**config.mk**
```make
export PLATFORM = ihp-sg13g2
export DESIGN_NAME = ifns_decoder_seq
export DESIGN_NICKNAME = d
export VERILOG_FILES = /design/src/rtl/ifns_decoder_seq.sv
export SDC_FILE = /design/constraint.sdc
export NUM_CORES = 1
export LEC_CHECK = 0
export BUFFER_PORTS_ARGS = -buffer_cell sg13g2_buf_2
export CAP_MARGIN = 20
export CORE_MARGIN = 24
export CORE_UTILIZATION = 60
export CTS_BUF_LIST = sg13g2_buf_4 sg13g2_buf_8
export CTS_CLUSTER_SIZE = 4
export DETAILED_ROUTE_END_ITERATION = 12
export HOLD_SLACK_MARGIN = 0.05
export PLACE_DENSITY = 0.87
export SKIP_LAST_GASP = 1
export SYNTH_ARGS = -nofsm -noshare
export SYNTH_HDL_FRONTEND = slang
export SYNTH_SLANG_ARGS = --single-unit
```
**constraint.sdc**
```tcl
create_clock -name clk -period 5.2 [get_ports clk]
set_input_delay 0.26 -clock clk [delete_from_list [all_inputs] [get_ports clk]]
set_output_delay 0.26 -clock clk [all_outputs]
set_load 0.02 [all_outputs]
```
**src/rtl/ifns_decoder_seq.sv**
```systemverilog
// Sequential Fibonacci-weighted codeword decoder that handles BPC bits per cycle, LSB first.
// Define IFNS_RANGE_CHECK_EN to saturate at 2^W and flag overflow on out_err; otherwise results wrap modulo 2^W.
module ifns_decoder_seq #(
  parameter int N   = 31,
  parameter int W   = 22,
  parameter int BPC = 4
) (
  input  logic         clk,
  input  logic         rst,
  input  logic         clr,
  input  logic         in_valid,
  output logic         in_ready,
  input  logic [N-1:0] in_code,
  output logic         out_valid,
  input  logic         out_ready,
  output logic [W-1:0] out_data,
  output logic         out_err
);

  localparam int C    = (N + BPC - 1) / BPC;
  localparam int CW   = C * BPC;
  localparam int CNTW = (C > 1) ? $clog2(C) : 1;

`ifdef IFNS_RANGE_CHECK_EN
  localparam int AW = W + 1;
  localparam logic [AW-1:0] SAT = {1'b1, {W{1'b0}}};

  // Once a value reaches 2^W it stays there, so bit W marks any overflow.
  function automatic logic [AW-1:0] add_w(input logic [AW-1:0] a, input logic [AW-1:0] b);
    logic [AW:0] s;
    s = {1'b0, a} + {1'b0, b};
    if (s > {1'b0, SAT}) add_w = SAT;
    else                 add_w = s[AW-1:0];
  endfunction
`else
  localparam int AW = W;

  function automatic logic [AW-1:0] add_w(input logic [AW-1:0] a, input logic [AW-1:0] b);
    add_w = a + b;
  endfunction
`endif

  typedef enum logic [1:0] {IDLE, RUN, DONE} state_t;

  state_t          state_reg;
  logic [CW-1:0]   code_reg;
  logic [AW-1:0]   acc_reg, wa_reg, wb_reg;
  logic [AW-1:0]   acc_next, wa_next, wb_next;
  logic [CNTW-1:0] cnt_reg;
  logic            valid_reg;
  logic [W-1:0]    data_reg;
`ifdef IFNS_RANGE_CHECK_EN
  logic            err_reg;
`endif

  // The code register is padded to a whole number of chunks, so positions >= N read as zero.
  always_comb begin
    acc_next = acc_reg;
    wa_next  = wa_reg;
    wb_next  = wb_reg;
    for (int j = 0; j < BPC; j++) begin
      if (code_reg[j]) acc_next = add_w(acc_next, wa_next);
      {wa_next, wb_next} = {wb_next, add_w(wa_next, wb_next)};
    end
  end

  always_ff @(posedge clk or posedge rst) begin
    if (rst) begin
      state_reg <= IDLE;
      code_reg  <= '0;
      acc_reg   <= '0;
      wa_reg    <= '0;
      wb_reg    <= '0;
      cnt_reg   <= '0;
      valid_reg <= 1'b0;
      data_reg  <= '0;
`ifdef IFNS_RANGE_CHECK_EN
      err_reg   <= 1'b0;
`endif
    end else if (clr) begin
      state_reg <= IDLE;
      valid_reg <= 1'b0;
    end else begin
      case (state_reg)
        IDLE: begin
          if (in_valid) begin
            code_reg  <= CW'(in_code);
            acc_reg   <= '0;
            wa_reg    <= AW'(1);
            wb_reg    <= AW'(1);
            cnt_reg   <= '0;
            state_reg <= RUN;
          end
        end
        RUN: begin
          acc_reg  <= acc_next;
          wa_reg   <= wa_next;
          wb_reg   <= wb_next;
          code_reg <= code_reg >> BPC;
          cnt_reg  <= cnt_reg + CNTW'(1);
          if (cnt_reg == CNTW'(C - 1)) begin
            state_reg <= DONE;
            valid_reg <= 1'b1;
`ifdef IFNS_RANGE_CHECK_EN
            data_reg  <= acc_next[W] ? {W{1'b1}} : acc_next[W-1:0];
            err_reg   <= acc_next[W];
`else
            data_reg  <= acc_next;
`endif
          end
        end
        DONE: begin
          if (out_ready) begin
            valid_reg <= 1'b0;
            state_reg <= IDLE;
          end
        end
        default: state_reg <= IDLE;
      endcase
    end
  end

  assign in_ready  = (state_reg == IDLE) && !clr;
  assign out_valid = valid_reg;
  assign out_data  = data_reg;
`ifdef IFNS_RANGE_CHECK_EN
  assign out_err   = err_reg;
`else
  assign out_err   = 1'b0;
`endif

endmodule

```
======== After elaboration in Yosys (flattened, before gate mapping) ========
Index checks and enable logic that the tools add are counted.
word-level totals
  flip-flop bits (word level) ............. 126
  input bits .............................. 36
  logic and storage cells ................. 56
cells by class
  add/sub/neg operators ................... 9
  eq/ne operators ......................... 7
  multiplexer cells ....................... 22
  bitwise logic cells ..................... 1
  reduce and logical (&&, ||, !) cells .... 9
operators by type and width
  operator               number
  $add A22 B22 Y22       8
  $mux W22               6
  $pmux W22 S2           3
  $pmux W32 S2           1
  $mux W32               1
  $reduce_and A3 Y1      4
  $ne A3 B3 Y1 const B   3
  $mux W2                4
  $pmux W2 S3            1
  $pmux W3 S2            1
  $add A3 B1 Y3 const B  1
  $eq A3 B3 Y1 const B   1
  $mux W1                3
  $mux W3                1
  $reduce_bool A3 Y1     1
  $eq A2 B1 Y1 const B   1
  $eq A2 B2 Y1 const B   1
  $logic_not A2 Y1       1
  $ne A2 B2 Y1 const B   1
  $pmux W1 S2            1
  $reduce_bool A2 Y1     1
  $logic_and A1 B1 Y1    1
  $logic_not A1 Y1       1
  $not A1 Y1             1

======== Logic depth before layout (Yosys ltp) ========
Gate-level depths: netlist of run 1.
  word-level depth ........................ 9
  mapped depth ............................ 46

======== Least setup slack after synthesis of run 1 ========
OpenSTA, ideal clock, no wires.
  kind .................................... register -> register
  start point ............................. reg acc_reg[1]
  end point ............................... reg acc_reg[21]
  library setup time ...................... 0.128 ns
  arrival ................................. 4.954 ns
  setup slack ............................. 0.118 ns
  stages on the path, launching flop included .. 45
  buffers on the path ..................... 14
  period minus slack after synthesis ...... 5.082 ns
  cell sequence ........................... dfrbpq_1 -> buf_8 -> a22oi_1 -> buf_4 -> buf_16 -> o21ai_1 -> or2_1 -> a221oi_1 -> or4_1 -> buf_4 -> a221oi_1 -> buf_4 -> or4_1 -> buf_4 -> a221oi_1 -> nand4_1 -> nand2_1 -> a221oi_1 -> [9 not listed] -> buf_4 -> nor2_2 -> a221oi_1 -> buf_4 -> mux2_1 -> buf_8 -> and2_1 -> buf_4 -> a21oi_1 -> or4_1 -> buf_2 -> nor4_1 -> or4_1 -> buf_4 -> mux2_1 -> nor4_2 -> nand2_2 -> o21ai_1
between the ends
  longest elaborated chain between the ends .. 9
ends and longest elaborated chain
  item                    line  text
  from (decl)             47    logic [AW-1:0] acc_reg, wa_reg, wb_reg;
  from (signal assigned)  96    acc_reg <= acc_next;
  $add A22 B22 Y22        39    add_w = a + b;
  $mux W22 (*)            62    if (code_reg[j]) acc_next = add_w(acc_next, wa_next);
  $add A22 B22 Y22        39
  $mux W22 (*)            62
  $add A22 B22 Y22        39
  $mux W22 (*)            62
  $add A22 B22 Y22        39
  $mux W22 (*)            62
  $pmux W22 S2 (*)        84    case (state_reg)
Every way passes the cells marked *; elsewhere a longest branch is shown, timed or not.
A chain may end at the register's enable or synchronous reset.

======== Worst setup path after layout of run 1 ========
  start point ............................. reg acc_reg[1]
  end point ............................... reg acc_reg[20]
Same word-level chain as after synthesis.

==> summary.md, run 1 <==
| Metric | Value |
|---|---|
| Worst rel slew slack | `72.2%` |
| Hold WS | `0.101 ns` |
| Total CTS buffers | `49` |
| Post-synthesis sequential area ratio | `19.3%` |
| Post-synthesis cell type count | `40` |
| Worst Setup Slack, final | `-0.482 ns` |
| Final setup viols | `13` |
| Number of global-route vias before repair | `19600` |
| Die X | `278 um` |
| Total of max-cap violations | `0` |
| Clk Latency, worst-skew pair | `0.31 ns` |
| HP Class | `in2reg` |
| Pre-antenna DRT Iters | `5` |
| DR iter-0 viols | `2372` |
| Tcrit/Tclk final | `109%` |
| Area added between synthesis and finish | `12.8%` |
| Core box area | `52000 um^2` |
| H-tree depth | `5` |
| CP max FO | `6` |
| IO buf count | `59` |
| Violated checks | `fanout limit, setup timing` |
| Post-DP HPWL | `61300 um` |
| Crit path required time | `5.39 ns` |
| WL Metal4 | `12900 um` |
| Critical path's slowest cell | `or4_1` |
| Max Slew Vio Count | `0` |
| Routed vias/inst | `7.18` |
| Critical path endpoint category | `flip-flop` |
| CTS tree | `built` |
| Worst-case clock buffer depth | `3` |
| Final Util | `68.7%` |
| Dpl cell area | `33200 um^2` |
| Final GP Congestion | `0.544` |
| Mean Syn Cell Area | `11.9 um^2` |
| Share of layout cells above drive strength 1 | `10.1%` |
| Cell area after synthesis | `31700 um^2` |
| Status | `finished, violations left` |
| Area of the multi-input gates | `22100 um^2` |
| Hold Fails Final Rpt | `0` |
| Die Area | `77200 um^2` |
| Net Count, Synth | `2709` |
| CP max stage delay | `0.27 ns` |
| Tap cell count | `0` |
| Total grt overflow | `0` |
| Clk_skew | `0.0157 ns` |
| Number of synthesis warnings | `1` |
| # IOs | `61` |
| CTS sink count | `125` |
| Synth area leader | `dfrbpq_1` |
| Area contributors post-synth | `dfrbpq_1 (19%), xnor2_1 (9.1%), o21ai_1 (7.8%)` |
| DR vias | `22300` |
| Startpoint types | `flip-flop` |
| Min Clock Period, post-route | `5.68 ns` |
| Final WL | `83500 um` |
| Largest net degree at the start of global routing | `17` |
| WL Metal2 | `37200 um` |
| CTS root buf | `buf_8` |
| Finished layout cell area | `35800 um^2` |
| DRC Markers | `0` |
| Sequential Area | `6130 um^2` |
| Ys flop type | `dfrbpq_1` |
| Die height | `278 um` |
| Dpl ws | `-0.293 ns` |
| Antenna violations before repair | `0` |
| First-pass GRT wire length | `126000 um` |
| Cell Rows | `60` |
| Mapped Cells | `2673` |
| Data arrival, critical path | `5.87 ns` |
| Fillers | `2429` |
| Routed length on Metal3 | `33100 um` |
| Max-fanout violation count | `1` |
| Most frequent CP cell | `buf_1` |
| Diode count | `0` |
| Top cells by count, synth | `nand2_1 (307), o21ai_1 (271), buf_1 (220)` |
| Clk pin slew, worst setup/hold paths | `0.03 ns` |
| #FFs+latches synth | `125` |
| Initial core utilization | `60.9%` |
| Max reg flops | `31` |
| Final #Nets | `3145` |
| Most common cell in the netlist | `nand2_1` |
| RSZ-0062 raised after global routing | `yes` |
| Top-area cell type share of the netlist area | `19.3%` |
| Post-CTS Hold Fix Bufs | `0` |
| Least-Margin Pin Slew | `0.697 ns` |
| Tot GR Track Use | `13.1%` |
| Fmax achieved | `176 MHz` |
| Antenna-violating nets left | `0` |
| Kind of critical path | `reg2reg` |
| Drt wl/cell | `26.9 um` |
-- metal layers --
layer	vias to the layer above	share of wire [%]	GRT usage [%]
Metal1	10200	-	-
Metal3	2051	40	19.0
Metal5	-	0.33	0.0357
Metal4	40	15	1.77
Metal2	10100	45	33.5
-- stage by stage --
step                      TNS, ns  cells
after floorplan                 0   2673
after global placement          0   2948
after detailed placement    -2.14   2948
after CTS                  -0.109   3045
after global routing       -10.16   3110
final                       -4.58   3110
-- cell usage in the layout (no fill, tap or decap), types with 7 or more instances in the layout --
| cell | instances |
|---|---|
| and2_1 | 70 |
| nor2_2 | 10 |
| buf_4 | 7 |
| a21oi_1 | 156 |
| or2_1 | 40 |
| dfrbpq_1 | 122 |
| nand2_1 | 299 |
| buf_1 | 573 |
| a21oi_2 | 32 |
| nand3b_1 | 26 |
| or4_1 | 21 |
| nor3_2 | 9 |
| a22oi_1 | 56 |
| or3_1 | 26 |
| and3_1 | 18 |
| nor4_2 | 18 |
| nor4_1 | 25 |
| nand2b_1 | 45 |
| nor2b_1 | 29 |
| a221oi_1 | 68 |
| mux2_1 | 56 |
| and4_1 | 24 |
| xor2_1 | 57 |
| buf_2 | 143 |
| o21ai_1 | 271 |
| nand2_2 | 11 |
| buf_8 | 58 |
| nand4_1 | 52 |
| nor3_1 | 90 |
| nor2_1 | 204 |
| xnor2_1 | 199 |
| nand3_1 | 119 |
| a21o_1 | 69 |
| inv_1 | 79 |
-- worst paths after layout --
path | endpoint | startpoint | cells past startpoint | slack, ns
max | acc_reg[20] | acc_reg[1] | 42 | -0.48
min | state_reg[1] | clr | 2 | 0.10
max reg2reg | acc_reg[20] | acc_reg[1] | 42 | -0.48
min reg2reg | out_data[12] | out_data[12] | 2 | 0.28
max in group asynchronous | wa_reg[3] | rst | 6 | 3.85
min in group asynchronous | wa_reg[8] | rst | 2 | 0.33
-- cells by family after synthesis --
kind of cell | count (synthesis) | share of synthesized area (%)
xor gates and xnor gates | 256 | 11.7
DFF | 125 | 19.3
and+or+nand+nor | 1147 | 32.6
buffers and inverters | 430 | 11.6
other | 1 | 0.0229
AOI/OAI and AO/OA | 657 | 21.4
muxes | 57 | 3.26
-- critical path: cells and delay by family (launching register included) --
family,cells,cell delay [ns]
and+or+nand+nor,16,2.21
xor gates and xnor gates,2,0.23
buffers and inverters,12,1.33
muxes,1,0.12
AOI/OAI and AO/OA,11,1.49
DFF,1,0.19
-- area by class of cell --
type                            count  share of cell area [%]
Clock inverter                      3                  0.0457
Timing Repair Buffer              734                    16.4
Tie cell                            1                  0.0203
Sequential cell                   125                    17.1
Clock buffer                       49                    3.23
Inverter                           81                    1.26
Multi-Input combinational cell   2117                    61.9
-- timing repair --
| action | 4_1_cts | 5_1_grt |
|---|---|---|
| gates cloned | 0 | 0 |
| endpoints found under the setup margin | 15 | 23 |
| setup buffers | 45 | 67 |
| gates resized for setup | 39 | 72 |
| pin swaps | 62 | 98 |
Power of run 1 is left out: the tool's default activity adds up to more than one toggle a clock period on the data nets, which glitch-free logic cannot reach.
==> run 2: changes to the inputs <==
CORE_UTILIZATION = 45   (was 60)
PLACE_DENSITY = 0.69   (was 0.87)
==> run 2 against run 1 <==
  * The run still ends with fanout limit, setup timing unresolved
  * Critical path depth increased by 2
  * Register-to-register slack improved by 0.15 ns
  * Die area increased by 27%
  * Maximum frequency increased by 2.8%
  * Wire length decreased by 2.5%
  * Highest routed layer unchanged
==> summary.md, run 2 (same netlist as run 1, synthesis figures left out) <==
| Metric | Value |
|---|---|
| Status | `finished, violations left` |
| Violated checks | `fanout limit, setup timing` |
| Routed length on Metal3 | `33100 um (-0.11%)` |
| HP Class | `in2reg` |
| Final #Nets | `3321 (+5.6%)` |
| Hold Fails Final Rpt | `0 (unchanged)` |
| Total of max-cap violations | `0 (unchanged)` |
| Initial core utilization | `45.9% (-15 points)` |
| Number of global-route vias before repair | `20100 (+2.2%)` |
| Reg2reg path depth | `44 (+4.8%)` |
| Tot GR Track Use | `10.5% (-2.6 points)` |
| Least-Margin Pin Slew | `0.655 ns (-0.0427 ns)` |
| Clk_skew | `0.0190 ns (+0.00334 ns)` |
| DRC Markers | `0 (unchanged)` |
| Pre-antenna DRT Iters | `5 (unchanged)` |
| H-tree depth | `5 (unchanged)` |
| Most common cell after layout, fill and taps aside | `buf_1` |
| Critical path endpoint category | `flip-flop` |
| IO buf count | `59 (unchanged)` |
| Most frequent CP cell | `buf_1` |
| Commonest non-fill, non-tap cells in the layout | `buf_1 (726), nand2_1 (299), o21ai_1 (271)` |
| Endpoint with the worst hold slack | `code_reg[28]` |
| Max-fanout violation count | `1 (unchanged)` |
| Drt wl/cell | `24.8 um (-7.7%)` |
| Startpoint types | `flip-flop` |
| Fillers | `4074 (+68%)` |
| Clk pin slew, worst setup/hold paths | `0.03 ns (about the same)` |
| Routed vias/inst | `6.53 (-9.1%)` |
| Die Area | `98200 um^2 (+27%)` |
| Post-DP HPWL | `64000 um (+4.4%)` |
| CP max FO | `8 (+2)` |
| R2r endpoint | `acc_reg[20]` |
| RSZ-0062 raised after global routing | `yes` |
| Final GP Congestion | `0.511 (-6.1%)` |
| Die X | `313 um (+13%)` |
| Largest net degree at the start of global routing | `17 (unchanged)` |
| Max reg flops | `31 (unchanged)` |
| CTS sink count | `125 (unchanged)` |
| Final WL | `81500 um (-2.5%)` |
| Min Clock Period, post-route | `5.53 ns (-0.154 ns)` |
| Crit path required time | `5.39 ns (about the same)` |
| Core box area | `69100 um^2 (+33%)` |
| Worst path buffer plus inverter count | `14 (+2)` |
| Worst Setup Slack, final | `-0.328 ns (+0.154 ns)` |
| Fmax achieved | `181 MHz (+2.8%)` |
| DP Cell Count | `3085 (+4.6%)` |
| CP max stage delay | `0.27 ns (about the same)` |
| DR vias | `21500 (-3.9%)` |
| CTS tree | `built` |
| Critical path's slowest cell | `and4_2` |
| CTS root buf | `buf_8` |
| Post-route insts no fill | `3286 (+5.7%)` |
| Tap cell count | `0 (unchanged)` |
| Cell Rows | `69 (+15%)` |
| Reg-to-reg setup timing slack | `-0.33 ns (+0.15 ns)` |
| CP top delay family | `compound AO/OA/AOI/OAI gates` |
| Data arrival, critical path | `5.72 ns (-0.15 ns)` |
| Die height | `313 um (+13%)` |
| Worst hold start | `in_code[28]` |
| Worst-case clock buffer depth | `3 (unchanged)` |
| Max Slew Vio Count | `0 (unchanged)` |
| Crit Reg-Reg Startpoint | `wa_reg[1]` |
| WL Metal4 | `7240 um (-44%)` |
| First-pass GRT wire length | `128000 um (+1.7%)` |
| Hold Path Stages | `3 (+1)` |
| Total grt overflow | `0 (unchanged)` |
| Clk Latency, worst-skew pair | `0.32 ns (about the same)` |
| # IOs | `61 (unchanged)` |
| Dpl ws | `-0.371 ns (-0.0779 ns)` |
| DR iter-0 viols | `1677 (-29%)` |
| Share of layout cells above drive strength 1 | `10.4% (+0.31 points)` |
| WL Metal2 | `41100 um (+10%)` |
| Antenna violations before repair | `0 (unchanged)` |
| Kind of critical path | `reg2reg` |
| Antenna-violating nets left | `0 (unchanged)` |
| Diode count | `0 (unchanged)` |
| Worst rel slew slack | `73.9% (+1.7 points)` |
| Tcrit/Tclk final | `106% (-3.0 points)` |
| Total CTS buffers | `49 (unchanged)` |
| Area added between synthesis and finish | `17.4%` |
| Final setup viols | `8 (-5)` |
==> run 2: through the flow <==
step | hold slack (ns) | utilization [%] | instance area [um^2] | TNS, ns
after global routing | 0.0530 | 53.8 | 37200 | -6.89
after global placement | 0.271 | 49.7 | 34300 | -0.632
after floorplan | 0.262 | - | 31700 | 0
after CTS | 0.0745 | 52.8 | 36500 | -0.506
final | 0.116 | 53.8 | 37200 | -1.92
after detailed placement | 0.276 | 49.7 | 34300 | -2.74
==> run 2: worst min-delay path, stage by stage <==
cell	delay, ns
buf_2	0.06
nand3_1	0.03
o21ai_1	0.04
==> run 2: layout make-up <==
cell class              count  area [um^2]  area share (%)
inverters                  81          450            1.21
multi-input cells        2117        22200            59.6
repair buffers            910         7270            19.6
tie cells                   1         7.26          0.0195
clock buffers              49         1160            3.11
flip-flops and latches    125         6130            16.5
clock inverters             3         16.3          0.0439
==> run 2: routing by layer <==
metal | part of all wire (%) | GRT usage [%] | vias up
Metal1 | - | - | 10500
Metal2 | 50 | 27.2 | 9817
Metal3 | 41 | 15.2 | 1128
Metal4 | 8.9 | 1.06 | 8
Metal5 | 0.074 | 0 | -
==> run 2: how the worst max path moves through the flow <==
stage | depth (start not counted) | from | end
2_1_floorplan | 44 | acc_reg[1] | acc_reg[21]
3_5_place_dp | 37 | wa_reg[1] | acc_reg[21]
3_3_place_gp | 36 | wa_reg[1] | out_data[21]
6_report | 44 | wa_reg[1] | acc_reg[20]
4_1_cts | 57 | wa_reg[1] | out_data[8]
5_1_grt | 42 | wa_reg[1] | acc_reg[20]
==> run 2: what timing repair did <==
action,4_1_cts,5_1_grt
endpoints found under the hold margin,0,2
setup buffers,98,67
gates resized for setup,44,72
hold buffers,0,1
pin swaps,76,135
setup endpoints to repair,14,24
Power of run 2 is left out for the same reason.
==> run 3: changes to the inputs <==
CORE_ASPECT_RATIO = 0.9   (was not set)
==> run 3 against run 2 <==
  * Hold slack worse by 0.013 ns
  * Largest cell class unchanged
  * Sequential share of layout area up 0.41 points
  * The run still ends with fanout limit, setup timing unresolved
  * Core utilization down 0.98 points
  * First-iteration DRC count down 16%
  * Sequential cell count unchanged
  * Wire length down 0.40%
  * Final area down 2.5%
  * Maximum frequency up 0.96%
  * Via count down 3.5%
  * Critical path depth down 6
  * Setup slack better by 0.052 ns
==> summary.md, run 3 (same netlist as run 1, synthesis figures left out) <==
| Metric | Value |
|---|---|
| Worst rel slew slack | `83.0% (+9.1 points)` |
| Tcrit/Tclk final | `105% (-1.0 points)` |
| Largest net degree at the start of global routing | `17 (unchanged)` |
| Startpoint types | `flip-flop` |
| Clk Latency, worst-skew pair | `0.31 ns (about the same)` |
| IO buf count | `59 (unchanged)` |
| DR iter-0 viols | `1416 (-16%)` |
| H-tree depth | `5 (unchanged)` |
| Least-Margin Pin Slew | `0.427 ns (-0.227 ns)` |
| Worst-case clock buffer depth | `3 (unchanged)` |
| Grt Metal2 use | `24.9% (-2.3 points)` |
| CTS sink count | `125 (unchanged)` |
| Metal3 GRT Util | `17.0% (+1.8 points)` |
| DR vias | `20700 (-3.5%)` |
| Antenna violations before repair | `0 (unchanged)` |
| DP Cell Count | `3009 (-2.5%)` |
| Post-route insts no fill | `3185 (-3.1%)` |
| Die height | `300 um (-4.3%)` |
| HP Class | `in2reg` |
| First-pass GRT wire length | `127000 um (-0.60%)` |
| Most frequent CP cell | `o21ai_1` |
| Final GP Congestion | `0.523 (+2.4%)` |
| Cell Rows | `65 (-5.8%)` |
| Final #Nets | `3220 (-3.0%)` |
| Tot GR Track Use | `10.5% (-0.040 points)` |
| Hold WS | `0.103 ns (-0.0130 ns)` |
| Min Clock Period, post-route | `5.48 ns (-0.0524 ns)` |
| Most common cell after layout, fill and taps aside | `buf_1` |
| Total of max-cap violations | `0 (unchanged)` |
| Drt wl/cell | `25.5 um (+2.8%)` |
| Pre-antenna DRT Iters | `5 (unchanged)` |
| Routed vias/inst | `6.50 (-0.45%)` |
| Hold Fails Final Rpt | `0 (unchanged)` |
| Status | `finished, violations left` |
| CTS root buf | `buf_8` |
| Worst Setup Slack, final | `-0.275 ns (+0.0524 ns)` |
| Clk_skew | `0.00854 ns (-0.0105 ns)` |
| Total CTS buffers | `49 (unchanged)` |
| CP max stage delay | `0.27 ns (about the same)` |
| CP max FO | `7 (-1)` |
| Dpl ws | `-0.332 ns (+0.0383 ns)` |
| Commonest non-fill, non-tap cells in the layout | `buf_1 (644), nand2_1 (302), o21ai_1 (271)` |
| Fmax achieved | `183 MHz (+0.96%)` |
| Core box area | `68600 um^2 (-0.68%)` |
| Diode count | `0 (unchanged)` |
| Data arrival, critical path | `5.64 ns (-0.08 ns)` |
| Routing usage on Metal4 | `0.887% (-0.17 points)` |
| Critical path's slowest cell | `or4_1` |
| Number of global-route vias before repair | `19800 (-1.1%)` |
| Final WL | `81100 um (-0.40%)` |
| Violated checks | `fanout limit, setup timing` |
| Kind of critical path | `reg2reg` |
| GRT busiest layer | `Metal2` |
| Final Util | `52.9% (-0.98 points)` |
| Initial core utilization | `46.2% (+0.31 points)` |
| CTS tree | `built` |
| Post-DP HPWL | `64500 um (+0.67%)` |
| RSZ-0062 raised after global routing | `yes` |
| Max Slew Vio Count | `0 (unchanged)` |
| Post-CTS Hold Fix Bufs | `0 (unchanged)` |
| # IOs | `61 (unchanged)` |
| Die Area | `98200 um^2 (about the same)` |
| Max-fanout violation count | `1 (unchanged)` |
| Max reg flops | `31 (unchanged)` |
| Crit path required time | `5.36 ns (-0.03 ns)` |
| Antenna-violating nets left | `0 (unchanged)` |
| DRC Markers | `0 (unchanged)` |
| Critical path endpoint category | `flip-flop` |
| Clk pin slew, worst setup/hold paths | `0.02 ns (about the same)` |
| Tap cell count | `0 (unchanged)` |
| Share of layout cells above drive strength 1 | `10.3% (-0.17 points)` |
| Total grt overflow | `0 (unchanged)` |
| Final setup viols | `9 (+1)` |
| Die X | `328 um (+4.6%)` |
| Area added between synthesis and finish | `14.5%` |
-- run 3: cell types whose count changed in the layout (fill, tap and decap cells not counted), moves of 2 or more --
cell / delta
buf_8: -6
a21oi_2: +2
a21oi_1: -2
nand2_1: +3
buf_2: -8
buf_4: -3
mux2_2: -2
buf_1: -82
mux2_1: +2
nor4_2: -3
nor4_1: +3
nor2_2: +5
nor2_1: -5
nand2_2: -3
-- run 3: stage by stage --
stage,setup TNS [ns],instance area [um^2]
global route,-7.18,36300
detailed placement,-1.73,33700
CTS,-0.0700,35500
global placement,-0.492,33700
finish,-1.52,36300
floorplan,0,31700
-- run 3: routing by layer --
layer	vias to the layer above	routed length, um
Metal1	10300	-
Metal3	937	36400
Metal4	11	5500
Metal5	-	124
Metal2	9464	39100
-- run 3: area by class of cell --
cell class / instances / area, um^2
clock buffers: 49 / 1160
repair buffers: 809 / 6360
flip-flops and latches: 125 / 6130
tie cells: 1 / 7.26
multi-input cells: 2117 / 22200
inverters: 81 / 452
fillers: 4137 / 32400
clock inverters: 3 / 16.3
-- run 3: worst max-delay path: cells and delay by family (launching register included) --
family	cells	cell delay, ns
xor gates and xnor gates	1	0.16
AOI/OAI and AO/OA	15	1.93
DFF	1	0.19
muxes	2	0.38
buffers and inverters	8	0.96
and+or+nand+nor	12	1.71
-- run 3: final timing paths --
| kind | to | cells past startpoint | startpoint | slack (ns) |
|---|---|---|---|---|
| max reg2reg | acc_reg[21] | 38 | acc_reg[1] | -0.28 |
| min | out_valid | 2 | clr | 0.10 |
| max in group asynchronous | out_data[13] | 6 | rst | 3.93 |
| min in group asynchronous | wb_reg[19] | 2 | rst | 0.30 |
| max | acc_reg[21] | 38 | acc_reg[1] | -0.28 |
| min reg2reg | code_reg[25] | 2 | code_reg[25] | 0.28 |
-- run 3: repair_timing --
item | 4_1_cts | 5_1_grt
setup buffers | 64 | 70
resized for setup | 39 | 72
pin swaps | 64 | 90
hold endpoints to repair | 0 | 0
endpoints found under the setup margin | 13 | 23
Power of run 3 is left out for the same reason.
